`config.mk`:
```
export PLATFORM = ihp-sg13g2
export DESIGN_NAME = rc4_stream_xor
export DESIGN_NICKNAME = d
export VERILOG_FILES = /design/src/rtl/rc4_pkg.sv /design/src/rtl/rc4_byte_fifo.sv /design/src/rtl/rc4_stream_xor.sv
export SDC_FILE = /design/constraint.sdc
export NUM_CORES = 1
export LEC_CHECK = 0
export BUFFER_PORTS_ARGS = -buffer_cell sg13g2_buf_2
export CORE_ASPECT_RATIO = 1.5
export CORE_MARGIN = 35
export CORE_UTILIZATION = 35
export DETAILED_ROUTE_END_ITERATION = 16
export GPL_ROUTABILITY_DRIVEN = 0
export PLACE_DENSITY = 0.55
export SETUP_SLACK_MARGIN = 0.1
export SYNTH_ARGS = -nofsm -noshare
export SYNTH_HDL_FRONTEND = slang
export SYNTH_SLANG_ARGS = --single-unit
```
`constraint.sdc`:
```
create_clock -name clk_i -period 1.6 [get_ports clk_i]
set_input_delay 0.16 -clock clk_i [delete_from_list [all_inputs] [get_ports clk_i]]
set_output_delay 0.16 -clock clk_i [all_outputs]
set_load 0.005 [all_outputs]
```
`src/rtl/rc4_pkg.sv`:
```
// rc4_pkg: shared types for the RC4 keystream consumer.
//   BYTE_W          - data byte width
//   rc4_xor_state_t - control FSM states of rc4_stream_xor
//   rc4_byte_t      - one data / keystream byte
package rc4_pkg;

    localparam int unsigned BYTE_W = 8;

    typedef enum logic [1:0] {
        IDLE,
        WAIT_KEY,
        RUN,
        DONE
    } rc4_xor_state_t;

    typedef logic [BYTE_W-1:0] rc4_byte_t;

endpackage

```
`src/rtl/rc4_byte_fifo.sv`:
```
// rc4_byte_fifo: small synchronous byte FIFO used to prefetch keystream.
//   clk_i, rst_i   - clock, asynchronous active-high reset
//   flush_i        - synchronous flush, empties the FIFO (wins over push/pop)
//   push_i, data_i - write a byte (ignored when full)
//   pop_i          - drop the head byte (ignored when empty)
//   data_o         - head byte, valid while !empty_o
//   empty_o/full_o - occupancy flags
// Reads are not bypassed: a byte written into an empty FIFO shows up on
// data_o the cycle after the push.
module rc4_byte_fifo
    import rc4_pkg::*;
#(
    parameter int unsigned DEPTH = 4
) (
    input  logic      clk_i,
    input  logic      rst_i,
    input  logic      flush_i,
    input  logic      push_i,
    input  rc4_byte_t data_i,
    input  logic      pop_i,
    output rc4_byte_t data_o,
    output logic      empty_o,
    output logic      full_o
);

    localparam int unsigned AW = (DEPTH > 1) ? $clog2(DEPTH) : 1;

    rc4_byte_t   r_mem [DEPTH];
    // Pointers carry one extra wrap bit to tell full from empty.
    logic [AW:0] r_wr_ptr;
    logic [AW:0] r_rd_ptr;
    logic        w_push;
    logic        w_pop;

    always_comb begin
        empty_o = (r_wr_ptr == r_rd_ptr);
        full_o  = (r_wr_ptr[AW] != r_rd_ptr[AW]) &&
                  (r_wr_ptr[AW-1:0] == r_rd_ptr[AW-1:0]);
        w_push  = push_i && !full_o;
        w_pop   = pop_i && !empty_o;
        data_o  = r_mem[r_rd_ptr[AW-1:0]];
    end

    always_ff @(posedge clk_i or posedge rst_i) begin
        if (rst_i) begin
            r_wr_ptr <= '0;
            r_rd_ptr <= '0;
        end else if (flush_i) begin
            r_wr_ptr <= '0;
            r_rd_ptr <= '0;
        end else begin
            if (w_push) r_wr_ptr <= r_wr_ptr + 1'b1;
            if (w_pop)  r_rd_ptr <= r_rd_ptr + 1'b1;
        end
    end

    // Storage needs no reset: it is only read while the FIFO is non-empty.
    always_ff @(posedge clk_i) begin
        if (w_push && !flush_i) r_mem[r_wr_ptr[AW-1:0]] <= data_i;
    end

endmodule

```
`src/rtl/rc4_stream_xor.sv`:
```
// rc4_stream_xor: pulls RC4 keystream bytes and XORs them onto a byte stream.
//   clk_i, rst_i                   - clock, asynchronous active-high reset
//   start_i, len_i                 - start a message of len_i bytes (IDLE only)
//   abort_i                        - synchronous abort back to IDLE, flushes state
//   key_ready_i                    - generator key schedule complete
//   ks_valid_i/ks_data_i/ks_ready_o - keystream input handshake
//   din_valid_i/din_i/din_ready_o  - ciphertext (or plaintext) input handshake
//   dout_valid_o/dout_o/dout_ready_i - registered result stream
//   busy_o                         - FSM not in IDLE
//   done_o                         - one-cycle pulse once the last byte is taken
module rc4_stream_xor
    import rc4_pkg::*;
#(
    parameter int unsigned KS_DEPTH = 4,
    parameter int unsigned LEN_W    = 16
) (
    input  logic             clk_i,
    input  logic             rst_i,
    input  logic             start_i,
    input  logic [LEN_W-1:0] len_i,
    input  logic             abort_i,
    input  logic             key_ready_i,
    input  logic             ks_valid_i,
    input  logic [7:0]       ks_data_i,
    output logic             ks_ready_o,
    input  logic             din_valid_i,
    input  logic [7:0]       din_i,
    output logic             din_ready_o,
    output logic             dout_valid_o,
    output logic [7:0]       dout_o,
    input  logic             dout_ready_i,
    output logic             busy_o,
    output logic             done_o
);

    rc4_xor_state_t   r_state;
    rc4_xor_state_t   w_state_next;
    logic [LEN_W-1:0] r_rem_cnt;    // bytes still to be produced
    logic [LEN_W-1:0] r_fetch_cnt;  // keystream bytes still to be fetched
    rc4_byte_t        r_dout;
    logic             r_dout_valid;

    logic             w_fifo_empty;
    logic             w_fifo_full;
    rc4_byte_t        w_ks_head;
    logic             w_out_free;
    logic             w_ks_fire;
    logic             w_din_fire;

    rc4_byte_fifo #(
        .DEPTH (KS_DEPTH)
    ) u_ks_fifo (
        .clk_i   (clk_i),
        .rst_i   (rst_i),
        .flush_i (abort_i),
        .push_i  (w_ks_fire),
        .data_i  (ks_data_i),
        .pop_i   (w_din_fire),
        .data_o  (w_ks_head),
        .empty_o (w_fifo_empty),
        .full_o  (w_fifo_full)
    );

    // Handshakes. Fetch is bounded by fetch_cnt so the generator is never
    // advanced past the message, keeping later messages aligned.
    always_comb begin
        w_out_free  = !r_dout_valid || dout_ready_i;
        ks_ready_o  = (r_state == RUN) && !w_fifo_full && (r_fetch_cnt != '0);
        din_ready_o = (r_state == RUN) && !w_fifo_empty && (r_rem_cnt != '0) &&
                      w_out_free;
        w_ks_fire   = ks_valid_i && ks_ready_o;
        w_din_fire  = din_valid_i && din_ready_o;
    end

    always_comb begin
        w_state_next = r_state;
        unique case (r_state)
            IDLE: begin
                if (start_i) begin
                    if (len_i == '0)      w_state_next = DONE;
                    else if (key_ready_i) w_state_next = RUN;
                    else                  w_state_next = WAIT_KEY;
                end
            end
            WAIT_KEY: begin
                if (key_ready_i) w_state_next = RUN;
            end
            RUN: begin
                // Leave only once the final output byte has been accepted.
                if ((r_rem_cnt == '0) && w_out_free) w_state_next = DONE;
            end
            DONE: begin
                w_state_next = IDLE;
            end
            default: begin
                w_state_next = IDLE;
            end
        endcase
        if (abort_i) w_state_next = IDLE;
    end

    always_ff @(posedge clk_i or posedge rst_i) begin
        if (rst_i) begin
            r_state <= IDLE;
        end else begin
            r_state <= w_state_next;
        end
    end

    always_ff @(posedge clk_i or posedge rst_i) begin
        if (rst_i) begin
            r_rem_cnt   <= '0;
            r_fetch_cnt <= '0;
        end else if (abort_i) begin
            r_rem_cnt   <= '0;
            r_fetch_cnt <= '0;
        end else if ((r_state == IDLE) && start_i) begin
            r_rem_cnt   <= len_i;
            r_fetch_cnt <= len_i;
        end else begin
            if (w_ks_fire)  r_fetch_cnt <= r_fetch_cnt - LEN_W'(1);
            if (w_din_fire) r_rem_cnt   <= r_rem_cnt - LEN_W'(1);
        end
    end

    always_ff @(posedge clk_i or posedge rst_i) begin
        if (rst_i) begin
            r_dout       <= '0;
            r_dout_valid <= 1'b0;
        end else if (abort_i) begin
            r_dout_valid <= 1'b0;
        end else if (w_din_fire) begin
            r_dout       <= din_i ^ w_ks_head;
            r_dout_valid <= 1'b1;
        end else if (dout_ready_i) begin
            r_dout_valid <= 1'b0;
        end
    end

    always_comb begin
        dout_o       = r_dout;
        dout_valid_o = r_dout_valid;
        busy_o       = (r_state != IDLE);
        done_o       = (r_state == DONE);
    end

endmodule
```
==> results_dict.tcl, run 1 <==
set metrics [dict create \
    status "finished, violations left" \
    violations "fanout limit" \
    fin_crit_sh_pct 90.3 \
    diodes 0 \
    hold_buffers 0 \
    crit_required_ns 1.77 \
    max-slew-margin-rel_pct 85.6 \
    clk_pin_slew_ns 0.03 \
    drv_cap 0 \
    dpl.hpwl_um 14500 \
    leakage_nw 878 \
    portBuffers 52 \
    synth_comb_area_leader "simple AND/OR/NAND/NOR gates" \
    numCtsBuffers 17 \
    min_from "len_i[9]" \
    start_kind "flip-flop" \
    cts_tree "done" \
    dieArea_mm2 0.0512 \
    fmax_mhz 692 \
    fillers 1435 \
    final_common_cell "dfrbpq_1" \
    fanout_violations 1 \
    yosys_warnings 1 \
    powerDensity_mw_per_mm2 629 \
    final_area_mm2 0.0102 \
    synth_flop_cell "dfrbpq_1" \
    syn_inst 456 \
    die_w_um 197 \
    rows 49 \
    synth.area.mux_share_pct 12.9 \
    die_h_um 260 \
    synth-xor-area-share_pct 2.58 \
    avgSynthCellArea_um2 18.5 \
    grt_max_degree 17 \
    clkLatencyLatePin_ns 0.30 \
    cts_sinks 81 \
    synth-simple-area-share_pct 20.4 \
    slew_violations 0 \
    crit_type "flip-flop to flip-flop" \
    arrival_ns 1.62 \
    critPathMaxFanout 8 \
    peakVddDrop_uv 12200 \
    grt-ovfl-total 0 \
    track_usage_pct 4.87 \
    cts_max_level 4 \
    synth-compound-area-share_pct 9.66 \
    nWellTaps 0 \
    syn_area_mm2 0.00843 \
    startpoint "r_fetch_cnt[1]" \
    layout_common_cells "76 x dfrbpq_1, 67 x buf_2, 50 x buf_1, 43 x mux2_1, 36 x nor3_1" \
    worst_hold_path_type "input port to flip-flop" \
    core_mm2 0.0234 \
    io_pins 53 \
    cts_root_buf "buf_8" \
    cts_max_path_buffers 2 \
    setup_viol 0 \
    area_delta_synth_final_pct 21.3 \
    hold_viol 0 \
    grt_antenna_before_repair 0 \
    grt_first_pass_wirelength_um 28100 \
    endpoint_kind "flip-flop" \
    reg2reg_from "r_fetch_cnt[1]" \
    synth.distinct_cells 38 \
    drtPass1Iterations 4 \
    fin_tns_setup_ns 0 \
    grt_pass1_vias 3889 \
    drc_errors 0 \
    start_util_pct 36.1 \
    drt_iter0_markers 290 \
    drive_above_1_share_pct 19.2 \
    tightestPinTransition_ns 0.362 \
    nets 637 \
    via_per_inst 6.36 \
    fin_crit_ns 1.44 \
    synth_seq_cells 81 \
    rsz0062_at_grt "true" \
    fin_worst_skew_ns 0.00862 \
    routedWlPerCell_um 30.9 \
    routed_wl_um 18900 \
    vias 3881 \
    final_antenna_net_count 0 \
    dpl-instance-area_mm2 0.00906 \
    ys_seq_area_share_pct 47.1 \
]
[cell type report]
cell class	count	area [µm²]	share of cell area [%]
clock buffers	17	749	7.33
clock inverters	15	81.6	0.798
inverters	20	111	1.08
multi-input cells	316	3880	38.0
flip-flops and latches	81	3980	38.9
tie cells	32	232	2.27
repair buffers	129	1190	11.6
[cell usage after synthesis, drive strengths merged, types with 11 or more instances]
library cell	instances	area, µm²
a21oi	12	109
a221oi	15	218
a22oi	14	152
and2	13	118
buf	38	508
dfrbpq	81	3970
inv	20	111
mux2	43	780
nand2	26	196
nor2	22	163
nor3	39	368
nor4	17	207
o21ai	23	209
xor2	11	160
[report_power, final]
group          total (mW)  internal [mW]  switching (mW)
logic               0.956          0.492           0.464
clock network        2.23           1.52           0.703
registers            3.25           3.12           0.127
total                6.43           5.14            1.29
[layer usage]
metal	wire, µm	GRT usage, %
Metal2	9730	12.5
Metal3	8130	7.44
Metal4	1020	0
Metal5	0	0
[registers in the layout, indices dropped and copies added, names as in the netlist]
signal,cells
u_ks_fifo.r_mem,32
r_fetch_cnt,16
r_rem_cnt,16
dout_o,8
u_ks_fifo.r_rd_ptr,3
u_ks_fifo.r_wr_ptr,3
r_state,2
dout_valid_o,1
[final timing paths]
check | endpoint | cells past startpoint | slack (ns)
worst max-delay path | u_ks_fifo.r_mem[2][0] | 9 | 0.16
worst min-delay path | r_fetch_cnt[9] | 3 | 0.07
worst max register to register | u_ks_fifo.r_mem[2][0] | 9 | 0.16
worst min register to register | dout_o[1] | 1 | 0.31
max in group asynchronous | dout_o[3] | 3 | 1.03
min in group asynchronous | r_rem_cnt[13] | 2 | 0.25
[critical path, stage by stage, from the launching register on]
cell and delay [ns]:
dfrbpq_2 0.21, or4_2 0.27, nor4_2 0.13, buf_2 0.12, a221oi_1 0.06, buf_2 0.13
buf_1 0.11, nand2_2 0.05, buf_8 0.10, mux2_1 0.16
[timing repair]
action	in CTS	in global routing
setup endpoints to repair	4	70
resized for setup	7	21
pin swaps	3	13
setup buffers	3	20
[cells by family after synthesis]
logic type | count (synthesis)
mux | 51
xor+xnor | 15
buf+inv | 58
simple gates | 176
compound gates | 74
flops | 81
other cells | 1
[through the flow]
stage / utilization, % / cells / power (mW) / worst slack [ns] / hold slack (ns)
floorplan: - / 487 / 3.92 / 0.198 / 0.259
global placement: 38.7 / 555 / 4.14 / 0.138 / 0.309
detailed placement: 38.7 / 555 / 4.16 / 0.115 / 0.311
CTS: 42.5 / 590 / 6.42 / 0.0871 / 0.0492
global route: 43.7 / 610 / 6.69 / 0.0812 / 0.0422
finish: 43.7 / 610 / 6.43 / 0.156 / 0.0675
Power figures use the tool's default switching activity.
==> run 2, diff against run 1 <==
--- a/config.mk
+++ b/config.mk
@@ -6,12 +6,14 @@
 export NUM_CORES = 1
 export LEC_CHECK = 0
 export BUFFER_PORTS_ARGS = -buffer_cell sg13g2_buf_2
+export CELL_PAD_IN_SITES_DETAIL_PLACEMENT = 0
+export CELL_PAD_IN_SITES_GLOBAL_PLACEMENT = 2
 export CORE_ASPECT_RATIO = 1.5
 export CORE_MARGIN = 35
 export CORE_UTILIZATION = 35
 export DETAILED_ROUTE_END_ITERATION = 16
 export GPL_ROUTABILITY_DRIVEN = 0
-export PLACE_DENSITY = 0.55
+export PLACE_DENSITY = 0.73
 export SETUP_SLACK_MARGIN = 0.1
 export SYNTH_ARGS = -nofsm -noshare
 export SYNTH_HDL_FRONTEND = slang
==> constraint.sdc (replaced) <==
create_clock -name clk_i -period 1.7 [get_ports clk_i]
set_input_delay 0.17 -clock clk_i [delete_from_list [all_inputs] [get_ports clk_i]]
set_output_delay 0.17 -clock clk_i [all_outputs]
set_load 0.005 [all_outputs]
==> results_dict.tcl, run 2 (synthesized netlist as in run 1, its figures left out) <==
set metrics [dict create \
    final_common_cell "dfrbpq_1" \
    start_util_pct 36.1 \
    io_pins 53 \
    crit_required_ns 1.85 \
    cts_sinks 81 \
    fin_crit_ns 1.50 \
    power.total_mw 6.03 \
    die_w_um 197 \
    largest_reg_flops 32 \
    violations "fanout limit" \
    nWellTaps 0 \
    final_antenna_net_count 0 \
    powerDensity_mw_per_mm2 603 \
    via_per_inst 6.39 \
    grt_first_pass_wirelength_um 28300 \
    routedWlPerCell_um 31.7 \
    worst_hold_path_type "input port to flip-flop" \
    tightestPinTransition_ns 0.368 \
    peakVddDrop_uv 8470 \
    hold_viol 0 \
    dpl.hpwl_um 15100 \
    grt_max_degree 17 \
    cts_root_buf "buf_8" \
    routed_wl_um 18900 \
    die_h_um 260 \
    grt_pass1_vias 3905 \
    drv_cap 0 \
    critPathMaxFanout 8 \
    slew_violations 0 \
    core_mm2 0.0234 \
    track_usage_pct 4.94 \
    wl_metal4_um 597 \
    max-slew-margin-rel_pct 85.3 \
    portBuffers 52 \
    cts_max_path_buffers 2 \
    cts_max_level 4 \
    nets 625 \
    fin_worst_skew_ns 0.00329 \
    status "finished, violations left" \
    grt-ovfl-total 0 \
    clkLatencyLatePin_ns 0.30 \
    numCtsBuffers 17 \
    vias 3822 \
    arrival_ns 1.66 \
    fanout_violations 1 \
    area_delta_synth_final_pct 18.5 \
    endpoint_kind "flip-flop" \
    drtPass1Iterations 4 \
    crit_type "flip-flop to flip-flop" \
    cts_tree "done" \
    clk_pin_slew_ns 0.03 \
    wl_metal2_um 10300 \
    setup_viol 0 \
    rows 49 \
    grt_antenna_before_repair 0 \
    drive_above_1_share_pct 15.7 \
    start_kind "flip-flop" \
    drt_iter0_markers 187 \
    drc_errors 0 \
    layout_common_cells "81 x dfrbpq_1, 60 x buf_2, 53 x buf_1, 43 x mux2_1, 37 x nor3_1" \
    fin_tns_setup_ns 0 \
    wl_metal3_um 8080 \
    leakage_nw 888 \
    dieArea_mm2 0.0512 \
    fmax_mhz 666 \
    diodes 0 \
    fin_crit_sh_pct 88.3 \
    rsz0062_at_grt "false" \
    fillers 1442 \
    topRoutingLayerUsed "Metal4" \
]
## run 2: what timing repair did
item,in CTS,in global routing
pin swaps,1,8
endpoints found under the setup margin,37,48
setup buffers,1,8
resized for setup,3,6
gates cloned,0,0
hold buffers,0,0
## run 2: final timing paths
| kind | from | slack [ns] | cells past startpoint | endpoint |
|---|---|---|---|---|
| worst max-delay path | r_rem_cnt[1] | 0.20 | 7 | r_rem_cnt[2] |
| worst min-delay path | len_i[2] | 0.07 | 3 | r_fetch_cnt[2] |
| worst max register to register | r_rem_cnt[1] | 0.20 | 7 | r_rem_cnt[2] |
| worst min register to register | r_fetch_cnt[6] | 0.31 | 2 | r_fetch_cnt[6] |
| max in group asynchronous | rst_i | 0.97 | 4 | r_fetch_cnt[12] |
| min in group asynchronous | rst_i | 0.26 | 2 | r_state[0] |
## run 2: area by class of cell
cell class / count / area (µm²) / area share, %
flip-flops and latches: 81 / 3970 / 39.7
tie cells: 32 / 232 / 2.32
inverters: 20 / 111 / 1.11
clock inverters: 15 / 81.6 / 0.817
repair buffers: 117 / 996 / 9.97
multi-input cells: 316 / 3850 / 38.6
clock buffers: 17 / 749 / 7.50
## run 2: where the power goes
part	switching, mW	internal (mW)	total, mW
Clock	0.669	1.43	2.10
Sequential	0.114	2.93	3.05
Combinational	0.437	0.440	0.877
## run 2: worst max-delay path, cell delays in order, from the launching register on
cell,delay [ns]
dfrbpq_1,0.23
or4_1,0.28
nor4_2,0.16
a221oi_1,0.17
buf_1,0.14
buf_1,0.15
and3_1,0.12
nor3_1,0.11
## run 2: routing by layer
| layer | global-route usage [%] | up-vias |
|---|---|---|
| Metal2 | 12.7 | 1773 |
| Metal4 | 0.0749 | 0 |
| Metal5 | 0 | - |
| Metal3 | 7.55 | 75 |
| Metal1 | - | 1974 |
## run 2: metrics by stage
stage	instances	setup WS [ns]	util (%)	hold WS [ns]	cell area, µm²
after floorplan	487	0.298	-	0.269	8660
after global placement	557	0.0528	38.6	0.307	9030
after detailed placement	557	0.0378	38.6	0.305	9030
after CTS	590	0.106	42.3	0.0537	9890
after global routing	598	0.104	42.7	0.0519	9990
final	598	0.199	42.7	0.0747	9990
==> run 3, diff against run 2 <==
--- a/config.mk
+++ b/config.mk
@@ -10,10 +10,10 @@
 export CELL_PAD_IN_SITES_GLOBAL_PLACEMENT = 2
 export CORE_ASPECT_RATIO = 1.5
 export CORE_MARGIN = 35
-export CORE_UTILIZATION = 35
+export CORE_UTILIZATION = 40
 export DETAILED_ROUTE_END_ITERATION = 16
 export GPL_ROUTABILITY_DRIVEN = 0
-export PLACE_DENSITY = 0.73
+export PLACE_DENSITY = 0.82
 export SETUP_SLACK_MARGIN = 0.1
 export SYNTH_ARGS = -nofsm -noshare
 export SYNTH_HDL_FRONTEND = slang
==> results_dict.tcl, run 3 (synthesized netlist as in run 1, its figures left out) <==
set metrics [dict create \
    powerDensity_mw_per_mm2 600 \
    worst_hold_path_type "input port to flip-flop" \
    status "finished, violations left" \
    worst_slack_ns 0.173 \
    fanout_violations 1 \
    portBuffers 52 \
    dp.cells 553 \
    fin_hold_ws_ns 0.0738 \
    fin_crit_ns 1.53 \
    clk_pin_slew_ns 0.03 \
    crit_type "flip-flop to output pin" \
    grt-ovfl-total 0 \
    cp_cell_sequence "or4_2 -> nor4_2 -> buf_2 -> buf_4 -> a21oi_1 -> buf_2" \
    cpMostUsedCell "buf_2" \
    slowest_delay_ns 0.27 \
    routedWlPerCell_um 31.9 \
    vias 3792 \
    drt_iter0_markers 173 \
    track_usage_pct 5.46 \
    core_mm2 0.0205 \
    grt_max_degree 17 \
    start_util_pct 41.1 \
    endpoint_kind "output pin" \
    swShare_pct 20.3 \
    combPwrFrac_pct 14.5 \
    max-slew-margin-rel_pct 82.2 \
    tightestPinTransition_ns 0.447 \
    cts_sinks 81 \
    violations "fanout limit" \
    grt_pass1_vias 3876 \
    nWellTaps 0 \
    cts_max_path_buffers 2 \
    rsz0062_at_grt "false" \
    final_antenna_net_count 0 \
    drive_above_1_share_pct 16.8 \
    start_kind "flip-flop" \
    dp_slack_ns -0.180 \
    p_sw_mw 1.23 \
    drv_cap 0 \
    setup_viol 0 \
    final_area_mm2 0.0101 \
    hold_viol 0 \
    numCtsBuffers 17 \
    via_per_inst 6.32 \
    crit_required_ns 1.53 \
    fin_crit_sh_pct 89.8 \
    cts_tree "done" \
    slew_violations 0 \
    fmax_mhz 655 \
    io_pins 53 \
    leakage_nw 709 \
    dieArea_mm2 0.0467 \
    grt_antenna_before_repair 0 \
    drc_errors 0 \
    arrival_ns 1.36 \
    dpl-instance-area_mm2 0.00904 \
    clkLatencyLatePin_ns 0.30 \
    peakVddDrop_uv 19300 \
    layout_common_cells "76 x dfrbpq_1, 55 x buf_2, 54 x buf_1, 43 x mux2_1, 36 x nor3_1" \
    rows 46 \
    p_int_mw 4.82 \
    die_h_um 248 \
    largest_reg_flops 32 \
    nets 627 \
    die_w_um 189 \
    pwr-share-seq_pct 50.7 \
    drtPass1Iterations 4 \
    area_delta_synth_final_pct 19.5 \
    cts_root_buf "buf_8" \
    stdcell_count 600 \
    routed_wl_um 19100 \
    diodes 0 \
    final_common_cell "dfrbpq_1" \
    dpl.hpwl_um 15000 \
    clkPwrFrac_pct 34.8 \
    grt_first_pass_wirelength_um 28300 \
    fin_worst_skew_ns 0.0111 \
    cts_max_level 4 \
    critPathMaxFanout 8 \
    slowest_stage "or4_2" \
]
## run 3: cell count changes in the layout (fill, tap and decap cells not counted), sizes merged
cell  previous run  this run
buf            134       136
## run 3: path summary, 6_finish.rpt
| path | slack [ns] | startpoint | depth (start not counted) | endpoint |
|---|---|---|---|---|
| min reg2reg | 0.31 | dout_o[2] | 1 | dout_o[2] |
| max reg2reg | 0.20 | r_fetch_cnt[1] | 7 | u_ks_fifo.r_mem[1][5] |
| max in group asynchronous | 0.97 | rst_i | 4 | r_rem_cnt[7] |
| min in group asynchronous | 0.29 | rst_i | 2 | r_state[0] |
| max | 0.17 | r_fetch_cnt[1] | 6 | ks_ready_o |
| min | 0.07 | abort_i | 2 | dout_valid_o |
## run 3: cell type report
class	count	area [µm²]
clock buffer	17	749
clock inverter	15	81.6
fill	1208	10500
inverter	20	111
multi-input combinational	316	3860
sequential	81	3980
tie	32	232
timing repair buffer	119	1060
## run 3: power groups by stage
| stage | clock network [mW] | logic, mW | registers, mW |
|---|---|---|---|
| global route | 2.20 | 0.965 | 3.09 |
| CTS | 2.13 | 0.855 | 3.07 |
| global placement | 0 | 0.825 | 3.07 |
| finish | 2.10 | 0.877 | 3.07 |
| detailed placement | 0 | 0.841 | 3.08 |
| floorplan | 0 | 0.656 | 3.03 |
## run 3: layer usage
layer | share of wire [%] | up-vias | track usage (%) | routed length [µm]
Metal2 | 56 | 1739 | 14.4 | 10700
Metal1 | - | 1978 | - | -
Metal3 | 41 | 75 | 8.06 | 7860
Metal5 | 0 | - | 0 | 0
Metal4 | 2.8 | 0 | 0.102 | 544
## run 3: stage by stage
stage / power (mW) / setup TNS [ns] / utilization (%)
after floorplan: 3.69 / 0 / -
after global placement: 3.90 / -1.83 / 44.0
after detailed placement: 3.92 / -2.07 / 44.0
after CTS: 6.05 / 0 / 48.3
after global routing: 6.26 / 0 / 49.1
final: 6.05 / 0 / 49.1
## run 3: worst max-delay path: cells and delay by family, from the launching register on
| family | cells | cell delay [ns] |
|---|---|---|
| compound gates | 1 | 0.06 |
| buf+inv | 3 | 0.34 |
| flops | 1 | 0.20 |
| simple gates | 2 | 0.46 |
## run 3: timing repair
item                                    4_1_cts  5_1_grt
pin swaps                                     4        9
hold endpoints to repair                      0        0
setup buffers                                 3       12
gates resized for setup                       3       14
hold buffers                                  0        0
endpoints found under the setup margin       43       34
gates cloned                                  0        0
